==> config.mk <==
export PLATFORM = asap7
export DESIGN_NAME = btn_debounce_sp
export DESIGN_NICKNAME = d
export VERILOG_FILES = /design/src/rtl/btn_debounce_sp.sv
export SDC_FILE = /design/constraint.sdc
export NUM_CORES = 1
export LEC_CHECK = 0
export BUFFER_PORTS_ARGS = -buffer_cell BUFx3_ASAP7_75t_R
export CAP_MARGIN = 20
export CORE_ASPECT_RATIO = 1.1
export CORE_MARGIN = 1
export CORE_UTILIZATION = 65
export CORNER = WC
export CTS_BUF_LIST = BUFx4_ASAP7_75t_R
export CTS_CLUSTER_SIZE = 40
export DETAILED_ROUTE_END_ITERATION = 16
export HOLD_SLACK_MARGIN = 10.0
export PLACE_DENSITY = 0.92
export SETUP_SLACK_MARGIN = 20.0
export SLEW_MARGIN = 15
export SYNTH_ARGS = -nofsm -noshare
export SYNTH_HDL_FRONTEND = slang
export SYNTH_SLANG_ARGS = --single-unit
==> constraint.sdc <==
# times in ps, capacitances in fF
create_clock -name Clk -period 1450 [get_ports Clk]
set_input_delay 217.5 -clock Clk [delete_from_list [all_inputs] [get_ports Clk]]
set_output_delay 217.5 -clock Clk [all_outputs]
set_load 3 [all_outputs]
==> src/rtl/btn_debounce_sp.sv <==
// btn_debounce_sp: push-button debouncer and enable-pulse generator.
//
// A raw, bouncing, asynchronous button is synchronised and then qualified by
// a window counter of 2^N_DC clocks, giving four glitch-free registered
// outputs:
//   Clk   in  system clock
//   Reset in  asynchronous, active-high reset
//   PB    in  raw push-button, active-high, asynchronous to Clk
//   DPB   out debounced button level
//   SCEN  out one-cycle pulse per debounced press
//   MCEN  out press pulse plus auto-repeat pulses while the button is held
//   CCEN  out high every cycle while the press is confirmed and held
//
// Optional feature macro: BTN_MCEN_REPEAT_EN
//   defined   - hold counter and auto-repeat MCEN pulses are present
//   undefined - no hold counter; MCEN is identical to SCEN
`timescale 1ns/1ps

module btn_debounce_sp #(
  parameter int unsigned N_DC         = 20,
  parameter int unsigned HOLD_WINDOWS = 8
) (
  input  logic Clk,
  input  logic Reset,
  input  logic PB,
  output logic DPB,
  output logic SCEN,
  output logic MCEN,
  output logic CCEN
);

  localparam int unsigned     HCNT_W   = 8;
  localparam logic [N_DC-1:0] CNT_TERM = '1;

  typedef enum logic [2:0] {
    S_IDLE = 3'd0,
    S_WQ   = 3'd1,
    S_SCEN = 3'd2,
    S_HELD = 3'd3,
    S_WR   = 3'd4
  } state_t;

  state_t          r_state;
  state_t          w_state_nxt;
  logic            r_pb_m;
  logic            r_pb_s;
  logic [N_DC-1:0] r_cnt;
  logic [N_DC-1:0] w_cnt_nxt;
  logic            w_term;
  logic            w_dpb_nxt;
  logic            w_scen_nxt;
  logic            w_ccen_nxt;
  logic            r_dpb;
  logic            r_scen;
  logic            r_ccen;

  // Two-flop synchroniser; nothing else looks at PB.
  always_ff @(posedge Clk or posedge Reset) begin
    if (Reset) begin
      r_pb_m <= 1'b0;
      r_pb_s <= 1'b0;
    end else begin
      r_pb_m <= PB;
      r_pb_s <= r_pb_m;
    end
  end

  assign w_term = (r_cnt == CNT_TERM);

  // State register.
  always_ff @(posedge Clk or posedge Reset) begin
    if (Reset) begin
      r_state <= S_IDLE;
    end else begin
      r_state <= w_state_nxt;
    end
  end

  // Next state and next-cycle output levels; the synchronised level always
  // beats a simultaneous terminal count.
  always_comb begin
    w_state_nxt = r_state;
    w_dpb_nxt   = 1'b0;
    w_scen_nxt  = 1'b0;
    w_ccen_nxt  = 1'b0;
    case (r_state)
      S_IDLE: begin
        if (r_pb_s) w_state_nxt = S_WQ;
      end
      S_WQ: begin
        if (!r_pb_s)     w_state_nxt = S_IDLE;
        else if (w_term) w_state_nxt = S_SCEN;
      end
      S_SCEN: begin
        w_state_nxt = S_HELD;
      end
      S_HELD: begin
        if (!r_pb_s) w_state_nxt = S_WR;
      end
      S_WR: begin
        if (r_pb_s)      w_state_nxt = S_HELD;
        else if (w_term) w_state_nxt = S_IDLE;
      end
      default: begin
        w_state_nxt = S_IDLE;
      end
    endcase

    case (w_state_nxt)
      S_SCEN: begin
        w_dpb_nxt  = 1'b1;
        w_scen_nxt = 1'b1;
        w_ccen_nxt = 1'b1;
      end
      S_HELD: begin
        w_dpb_nxt  = 1'b1;
        w_ccen_nxt = 1'b1;
      end
      S_WR: begin
        w_dpb_nxt  = 1'b1;
      end
      default: begin
        w_dpb_nxt  = 1'b0;
      end
    endcase
  end

  // Window counter: restarts on every state change, free-runs (and wraps)
  // in the qualifying states.
  always_comb begin
    w_cnt_nxt = r_cnt;
    if (w_state_nxt != r_state) begin
      w_cnt_nxt = '0;
    end else if ((r_state == S_WQ) || (r_state == S_HELD) || (r_state == S_WR)) begin
      w_cnt_nxt = r_cnt + N_DC'(1);
    end
  end

  always_ff @(posedge Clk or posedge Reset) begin
    if (Reset) begin
      r_cnt <= '0;
    end else begin
      r_cnt <= w_cnt_nxt;
    end
  end

  // Registered outputs, aligned with the state they decode.
  always_ff @(posedge Clk or posedge Reset) begin
    if (Reset) begin
      r_dpb  <= 1'b0;
      r_scen <= 1'b0;
      r_ccen <= 1'b0;
    end else begin
      r_dpb  <= w_dpb_nxt;
      r_scen <= w_scen_nxt;
      r_ccen <= w_ccen_nxt;
    end
  end

  assign DPB  = r_dpb;
  assign SCEN = r_scen;
  assign CCEN = r_ccen;

`ifdef BTN_MCEN_REPEAT_EN
  localparam logic [HCNT_W-1:0] HOLD_MAX = HCNT_W'(HOLD_WINDOWS);

  logic [HCNT_W-1:0] r_hcnt;
  logic              w_held_term;
  logic              w_rpt;
  logic              r_mcen;

  // A full window completed while still held.
  assign w_held_term = (r_state == S_HELD) && r_pb_s && w_term;
  // Repeat only once the hold counter has already saturated.
  assign w_rpt       = w_held_term && (r_hcnt == HOLD_MAX);

  // Hold counter: counts completed held windows, saturating; survives
  // release bounces, restarts on each new press.
  always_ff @(posedge Clk or posedge Reset) begin
    if (Reset) begin
      r_hcnt <= '0;
    end else if (r_state == S_SCEN) begin
      r_hcnt <= '0;
    end else if (w_held_term && (r_hcnt != HOLD_MAX)) begin
      r_hcnt <= r_hcnt + HCNT_W'(1);
    end
  end

  always_ff @(posedge Clk or posedge Reset) begin
    if (Reset) begin
      r_mcen <= 1'b0;
    end else begin
      r_mcen <= w_scen_nxt | w_rpt;
    end
  end

  assign MCEN = r_mcen;
`else
  localparam int unsigned HOLD_UNUSED = HOLD_WINDOWS + HCNT_W;
  assign MCEN = r_scen;
`endif

endmodule

==> impl_metrics.toml, run 1 <==
[clock_tree]
h-tree-depth = 1
cts_setup_buffers = 0
cts_buffer_depth = 2
post_cts_resized = 0
holdBufCountCts = 0
clk_pin_slew_worst_paths_ps = 44
cts_sinks = 27
cts_made_buffers = 3
cts-root-buf = "BUFx4"
tritoncts = "built"
clock_latency_ps = 79

[logic_synthesis]
synthCells = 147
synth_area_per_cell_um2 = 0.150
synth-seq-cells = 27
synth.top_cell.area_share = 0.465
yosys-top-cells-area = "DFFASRHQNx1 (46%), OAI21x1 (10%), AND3x1 (5.2%)"
yosys_warnings = 1
yosys.area.top_type = "DFFASRHQNx1"
syn_area_um2 = 22.0
synth_seq_area_share = 0.465
ys_types = 24

[critical_path]
path_class = "reg -> reg"
crit_required_ps = 1525
arrival_ps = 610
path_max_fanout = 20
rrSetupSlack_ps = 915
cp_cell_sequence = "OR4x1 -> OR5x1 -> OR3x1 -> AO31x2 -> OA211x2"
reg2reg_from = "r_cnt[8]"
reg2reg_depth = 5
worstSetupStartpointType = "flip-flop"
crit_path_start = "r_cnt[8]"
slowest_delay_ps = 129
cp_slowest_cell = "DFFASRHQNx1"
r2r_end = "r_cnt[16]"
endpoint_kind = "flip-flop"

[global_routing]
track_usage = 0.0654
grt_max_degree = 28
overflow = 0
grt_pass1_wl_um = 547
grt_pass1_vias = 1279

[routing]
drc = 0
top_layer = "M5"
dr.pass1.iters = 2
viasPerCell = 6.49
drtIter0Drc = 45
wl_m3_um = 181
wl_m2_um = 107
wire_per_inst_um = 1.49
drt_wl_total_um = 316
wl_m4_um = 24
ant_nets = 0
vias = 1376

[sta]
rsz0062_at_grt = "false"
setup_viol = 0
slew_headroom = 0.458
tns_ps = 0
fin_ws_ps = 915
worst_slew_pin_slew_ps = 173
hold_viol_final = 0
fin_crit_ps = 535
skew_ps = 6.21
finalCritPeriodShare = 0.369
max_freq_mhz = 1870
final-max-slew-violation-count = 0

[layout]
drive_gt1_frac = 0.226
final_cell_mix = "DFFASRHQNx1 (27), TIEHIx1 (27), OAI21x1 (19)"
diodes = 0
layout.nets = 172
area_growth_pct = 9.40
nFillCells = 150

[placed_design]
dp_slack_ps = 923
place_hpwl_um = 237
gp_congestion = 0.476
port_buffers = 6

[floorplan]
dieArea_um2 = 61.2
start_util = 0.673
core.rowCount = 22
die_y_um = 8.10
design.core.area_um2 = 32.7
io_pins = 7
die_x_um = 7.55

[power]
peakVddDrop_mv = 0.982
cellPowerDensity_nw_per_um2 = 896
power_leakage_uw = 0.225

[min_path]
holdPathEnd = "r_pb_s"
worstHoldStart = "r_pb_m"
hold_class = "reg -> reg"
hold_path_depth = 1

[run_status]
outcome = "finished clean"

[job]
max_cap_viol_count = 0
==> how the worst max path moves through the flow <==
stage                            to
after global routing      r_cnt[16]
after floorplan           r_cnt[11]
after detailed placement  r_cnt[11]
final                     r_cnt[16]
after CTS                 r_cnt[16]
after global placement    r_cnt[12]
==> cell type report <==
class                      count  area, um2  share of cell area
tie                           27       1.18              0.0490
multi-input combinational     93       9.96               0.413
tap                           44       1.28              0.0533
timing repair buffer           7      0.598              0.0248
clock buffer                   3      0.306              0.0127
sequential                    27       10.2               0.425
clock inverter                 1     0.0875             0.00363
inverter                      10      0.437              0.0182
==> layer usage <==
layer	up-vias	global-route usage
M1	528	-
M2	776	0.147
M3	66	0.143
M4	6	0.0120
M5	0	0.0142
M6	0	0
M7	-	0
==> critical path: cells and delay by family, from the launching register on <==
family,cells,cell delay (ps)
simple gates,3,256
flops,1,129
compound gates,2,141
==> power by group <==
group	switching [uW]	internal (uW)	total [uW]	leakage [uW]
clock network	5.21	3.23	8.44	0.00636
registers	0.343	10.2	10.6	0.0511
logic	1.53	0.802	2.50	0.168
==> state kept, by name (all words and copies together) (netlist names) <==
name and cells:
r_cnt 20, r_state 2, CCEN 1, DPB 1
MCEN 1, r_pb_m 1, r_pb_s 1
==> logic make-up (layout without fill, tap and decap cells) <==
logic type                count (synthesis)  in the layout  share of synthesized area
and+or+nand+nor                          54             54                      0.226
buffers and inverters                    26             21                     0.0808
other                                     1             27                    0.00199
AOI/OAI and AO/OA                        34             34                      0.189
DFF                                      27             27                      0.465
xor gates and xnor gates                  5              5                     0.0364
==> metrics by stage <==
step | hold slack, ps | power [uW] | cell area (um2) | util | std cells
3_5_place_dp | 67.7 | 13.5 | 23.7 | 0.724 | 208
2_1_floorplan | 67.2 | 13.4 | 23.2 | - | 173
4_1_cts | 66.7 | 21.6 | 24.1 | 0.736 | 212
5_1_grt | 67.1 | 22.2 | 24.1 | 0.736 | 212
3_3_place_gp | 67.2 | 13.4 | 23.7 | 0.724 | 208
6_report | 66.2 | 21.6 | 24.1 | 0.736 | 212
==> synthesized netlist by cell type (all sizes together) <==
cell type,number
AND4,2
AO221,2
INV,10
OR3,11
OR2,4
AO32,2
NOR2,4
TIEHI,1
OR4,9
BUF,16
NOR3,1
OAI21,19
OA31,1
XOR2,5
DFFASRHQN,27
AO21,2
AND2,9
OA21,1
OA211,6
AND3,13
AO31,1
OR5,1
Note: power is estimated with default switching activity, not from simulation.
==> inputs of run 2 (changes only) <==
--- a/config.mk
+++ b/config.mk
@@ -9,13 +9,13 @@
 export CAP_MARGIN = 20
 export CORE_ASPECT_RATIO = 1.1
 export CORE_MARGIN = 1
-export CORE_UTILIZATION = 65
+export CORE_UTILIZATION = 57
 export CORNER = WC
 export CTS_BUF_LIST = BUFx4_ASAP7_75t_R
 export CTS_CLUSTER_SIZE = 40
 export DETAILED_ROUTE_END_ITERATION = 16
 export HOLD_SLACK_MARGIN = 10.0
-export PLACE_DENSITY = 0.92
+export PLACE_DENSITY = 0.87
 export SETUP_SLACK_MARGIN = 20.0
 export SLEW_MARGIN = 15
 export SYNTH_ARGS = -nofsm -noshare
==> constraint.sdc (replaced) <==
# times in ps, capacitances in fF
create_clock -name Clk -period 483 [get_ports Clk]
set_input_delay 72.45 -clock Clk [delete_from_list [all_inputs] [get_ports Clk]]
set_output_delay 72.45 -clock Clk [all_outputs]
set_load 3 [all_outputs]
==> run 2 against run 1 <==
Compared with the run above:
- sequential power rose to 3.0 times the previous value
- register-to-register slack worse by 880 ps
- count of clock-buffer cells in the layout unchanged
- critical path type unchanged
- wire length up 15%
- highest routed layer unchanged
- die area up 10%
- clock skew down 1.6 ps
==> impl_metrics.toml, run 2 (same netlist as run 1, synthesis figures left out) <==
[run_status]
outcome = "finished clean"

[placed_design]
dp_slack_ps = 24.0
port_buffers = 6
gp_congestion = 0.481
dpl_cell_area_um2 = 25.0
place_hpwl_um = 275

[global_routing]
grt_pass1_vias = 1423
grt_pass1_wl_um = 625
overflow = 0
track_usage = 0.0737
grt_max_degree = 16

[critical_path]
path_buf_inv = 0
critical-path-top-delay-family = "simple AND/OR/NAND/NOR gates"
path_max_fanout = 10
cp_slowest_cell = "DFFASRHQNx1"
r2r_end = "r_cnt[5]"
arrival_ps = 523
slowest_delay_ps = 101
worstSetupStartpointType = "flip-flop"
crit_required_ps = 556
endpoint_kind = "flip-flop"
reg2reg_depth = 5
reg2reg_from = "r_cnt[8]"
rrSetupSlack_ps = 33
cp_cell_sequence = "OR4x1 -> OR5x1 -> OR3x1 -> AO31x2 -> OA211x2"
path_class = "reg -> reg"

[sta]
worst_slew_pin_slew_ps = 194
hold_viol_final = 0
max_freq_mhz = 2220
fin_hold_ws_ps = 14.7
fin_ws_ps = 32.6
finalCritPeriodShare = 0.933
fin_crit_ps = 450
final-max-slew-violation-count = 0
rsz0062_at_grt = "false"
slew_headroom = 0.395
skew_ps = 4.62
setup_viol = 0

[routing]
drt_wl_total_um = 362
dr.pass1.iters = 2
drc = 0
wl_m2_um = 127
wl_m3_um = 201
wl_m4_um = 29
vias = 1494
ant_nets = 0
viasPerCell = 6.41
wire_per_inst_um = 1.55
drtIter0Drc = 56

[clock_tree]
cts_buffer_depth = 2
h-tree-depth = 1
cts_sinks = 27
clock_latency_ps = 78
cts_made_buffers = 3
cts-root-buf = "BUFx4"
clk_pin_slew_worst_paths_ps = 41
post_cts_resized = 0
tritoncts = "built"

[floorplan]
io_pins = 7
start_util = 0.602
die_x_um = 7.93
core.rowCount = 23
design.core.area_um2 = 36.6
die_y_um = 8.52
dieArea_um2 = 67.5

[min_path]
worstHoldStart = "PB"
hold_class = "in -> reg"
hold_path_depth = 2
holdPathEnd = "r_pb_m"

[power]
power_leakage_uw = 0.253
clockPowerShare = 0.375
netSwitchingPower_uw = 20.9
swShare = 0.326
peakVddDrop_mv = 2.81
cellPowerDensity_nw_per_um2 = 2510
p_comb_frac = 0.136
power_uw = 64.3
seq_power_share = 0.489
p_int_uw = 43.1

[layout]
largest_register_ffs = 20
multi_input_area_um2 = 10.2
diodes = 0
regArea_um2 = 10.2
reg.largest.list = "r_cnt: 20 flops, r_state: 2 flops"
regMostFlops = "r_cnt"
drive_gt1_frac = 0.305
final_cell_area_um2 = 25.7
layout.nets = 191
final_cell_mix = "DFFASRHQNx1 (27), TIEHIx1 (27), OAI21x1 (19), BUFx2 (19), AND3x1 (13)"
nFillCells = 192
area_growth_pct = 16.6

[job]
max_cap_viol_count = 0
## run 2: cell types whose count changed in the layout (fill, tap and decap cells not counted)
| cell | before | now |
|---|---|---|
| BUFx2 | 1 | 19 |
| INVx2 | 0 | 1 |
| INVx4 | 1 | 0 |
| AO31x2 | 1 | 2 |
## run 2: worst max path at each step
stage           endpoint  slack, ps      from  depth (start not counted)
6_report        r_cnt[5]         33  r_cnt[8]                          5
5_1_grt         r_cnt[5]         25  r_cnt[8]                          5
4_1_cts         r_cnt[5]         35  r_cnt[8]                          5
3_5_place_dp   r_cnt[12]         24  r_cnt[8]                          5
3_3_place_gp   r_cnt[15]         33  r_cnt[8]                          5
2_1_floorplan  r_cnt[12]        -24  r_cnt[8]                          8
## run 2: layout make-up
| class | count | share of cell area |
|---|---|---|
| tie | 27 | 0.0460 |
| timing repair buffer | 25 | 0.0744 |
| sequential | 27 | 0.399 |
| clock inverter | 1 | 0.00227 |
| tap | 46 | 0.0523 |
| inverter | 10 | 0.0170 |
| clock buffer | 3 | 0.0119 |
| multi-input combinational | 94 | 0.397 |
## run 2: repair_timing
action,CTS,global route
setup endpoints to repair,1,0
hold buffers,1,0
hold endpoints to repair,1,0
setup buffers,0,0
## run 2: stage by stage
stage                     setup TNS, ps  instances   util
final                                 0        233  0.702
after CTS                             0        233  0.702
after global placement                0        227  0.684
after global routing                  0        233  0.702
after floorplan                    -141        173      -
after detailed placement              0        227  0.684
## run 2: metal layers
| metal | track usage | part of all wire |
|---|---|---|
| M3 | 0.163 | 0.56 |
| M5 | 0.0139 | 0.011 |
| M2 | 0.164 | 0.35 |
| M6 | 0 | 0 |
| M7 | 0 | 0 |
| M4 | 0.0141 | 0.080 |
## run 2: power groups by stage
stage               sequential (uW)  clock [uW]  combinational, uW
floorplan                      32.7           0               6.86
global placement               32.4           0               7.99
detailed placement             32.4           0               8.14
CTS                            31.4        24.5               8.71
global route                   31.5        25.8               9.24
finish                         31.5        24.1               8.77
==> inputs of run 3 (changes only) <==
--- a/config.mk
+++ b/config.mk
@@ -5,17 +5,17 @@
 export SDC_FILE = /design/constraint.sdc
 export NUM_CORES = 1
 export LEC_CHECK = 0
-export BUFFER_PORTS_ARGS = -buffer_cell BUFx3_ASAP7_75t_R
 export CAP_MARGIN = 20
 export CORE_ASPECT_RATIO = 1.1
 export CORE_MARGIN = 1
-export CORE_UTILIZATION = 57
+export CORE_UTILIZATION = 58
 export CORNER = WC
 export CTS_BUF_LIST = BUFx4_ASAP7_75t_R
 export CTS_CLUSTER_SIZE = 40
 export DETAILED_ROUTE_END_ITERATION = 16
+export DONT_BUFFER_PORTS = 1
 export HOLD_SLACK_MARGIN = 10.0
-export PLACE_DENSITY = 0.87
+export PLACE_DENSITY = 0.86
 export SETUP_SLACK_MARGIN = 20.0
 export SLEW_MARGIN = 15
 export SYNTH_ARGS = -nofsm -noshare
==> run 3 against run 2 <==
Compared with the run above:
- power increased by 3.6%
- clock power grew 10%
- cell area fell by 0.45%
- die area fell by 1.3%
- register-to-register slack better by 8 ps
- count of clock-buffer cells in the layout grew 1
- worst setup slack gained 7.7 ps
- global-route usage decreased by 0.18 points
- sequential share of layout area increased by 0.18 points
- first-iteration DRC count down 52%
- combinational power down 0.8%
==> impl_metrics.toml, run 3 (same netlist as run 1, synthesis figures left out) <==
[routing]
wire_per_inst_um = 1.58
drc = 0
dr.pass1.iters = 2
ant_nets = 0
vias = 1524
drt_wl_total_um = 367
drtIter0Drc = 27
viasPerCell = 6.57

[critical_path]
arrival_ps = 516
reg2reg_depth = 5
critical-path-top-delay-family = "simple AND/OR/NAND/NOR gates"
path_class = "reg -> reg"
endpoint_kind = "flip-flop"
slowest_delay_ps = 104
crit_required_ps = 557
cp_cell_sequence = "OR4x1 -> OR5x1 -> OR3x1 -> AO31x2 -> OA211x2"
path_buf_inv = 0
rrSetupSlack_ps = 40
r2r_end = "r_cnt[16]"
reg2reg_from = "r_cnt[10]"
path_max_fanout = 10
cp_slowest_cell = "DFFASRHQNx1"
worstSetupStartpointType = "flip-flop"

[layout]
final_cell_mix = "DFFASRHQNx1 (27), TIEHIx1 (27), BUFx2 (24)"
largest_register_ffs = 20
final_util = 0.705
diodes = 0
regMostFlops = "r_cnt"
area_growth_pct = 16.0
layout.nets = 190
reg.largest.list = "r_cnt: 20 flops, r_state: 2 flops"
drive_gt1_frac = 0.301

[sta]
worst_slew_pin_slew_ps = 165
setup_viol = 0
slew_headroom = 0.483
rsz0062_at_grt = "false"
final-max-slew-violation-count = 0
fin_crit_ps = 443
finalCritPeriodShare = 0.917
skew_ps = 6.23
hold_viol_final = 0
max_freq_mhz = 2260

[floorplan]
design.core.area_um2 = 36.2
core.rowCount = 23
dieArea_um2 = 66.6
die_x_um = 7.87
die_y_um = 8.46
io_pins = 7
start_util = 0.608

[clock_tree]
tritoncts = "built"
cts_sinks = 27
post_cts_resized = 0
clk_pin_slew_worst_paths_ps = 42
cts-root-buf = "BUFx4"
cts_made_buffers = 3
clock_latency_ps = 80
cts_buffer_depth = 2
h-tree-depth = 1

[global_routing]
grt_max_degree = 21
overflow = 0
track_usage = 0.0718
grt_pass1_wl_um = 607
grt_pass1_vias = 1437

[run_status]
outcome = "finished clean"

[min_path]
hold_class = "in -> async"

[power]
power_uw = 66.7
power_leakage_uw = 0.244
peakVddDrop_mv = 2.64
cellPowerDensity_nw_per_um2 = 2610

[placed_design]
place_hpwl_um = 275
port_buffers = 0
gp_congestion = 0.499

[job]
max_cap_viol_count = 0
## run 3: cell types whose count changed in the layout (fill, tap and decap cells not counted)
cell	before	now
BUFx3	6	0
INVx2	1	0
BUFx4	3	4
BUFx2	19	24
## run 3: worst max path at each step
stage	to	slack, ps	startpoint	depth (start not counted)
floorplan	r_cnt[12]	-24	r_cnt[8]	8
CTS	r_cnt[16]	27	r_cnt[10]	5
global placement	r_cnt[17]	38	r_cnt[5]	5
detailed placement	r_cnt[16]	31	r_cnt[10]	5
global route	r_cnt[16]	34	r_cnt[10]	5
finish	r_cnt[16]	40	r_cnt[10]	5
## run 3: cell type report
type	count	area (um2)
Timing Repair Buffer	24	1.75
Sequential cell	27	10.2
Inverter	10	0.437
Tie cell	27	1.18
Clock buffer	4	0.408
Fill cell	173	10.7
Tap cell	46	1.34
Multi-Input combinational cell	94	10.2
## run 3: what timing repair did
| item | in CTS | in global routing |
|---|---|---|
| endpoints found under the setup margin | 0 | 6 |
| setup buffers | 0 | 2 |
| endpoints found under the hold margin | 10 | 0 |
| hold buffers | 3 | 0 |
## run 3: routing by layer
metal | wire, um | GRT usage | vias up
M7 | 0 | 0 | -
M6 | 0 | 0 | 0
M5 | 6 | 0.0220 | 0
M4 | 31 | 0.0129 | 10
M3 | 207 | 0.163 | 84
M2 | 121 | 0.149 | 863
M1 | - | - | 567
## run 3: per-stage QoR
stage                     TNS (ps)  hold slack, ps  instances  area [um2]  setup slack (ps)
final                            0            15.1        232        25.5              40.3
after global routing             0            14.1        232        25.5              33.7
after global placement           0            53.6        222        24.5              38.1
after CTS                        0            14.9        229        25.2              26.8
after floorplan               -141            53.6        173        23.2             -23.5
after detailed placement         0            53.7        222        24.5              30.8
## run 3: power breakdown
group	switching [uW]	internal (uW)	total, uW
Sequential	0.614	30.8	31.4
Clock	14.8	11.7	26.5
Combinational	5.52	3.00	8.70
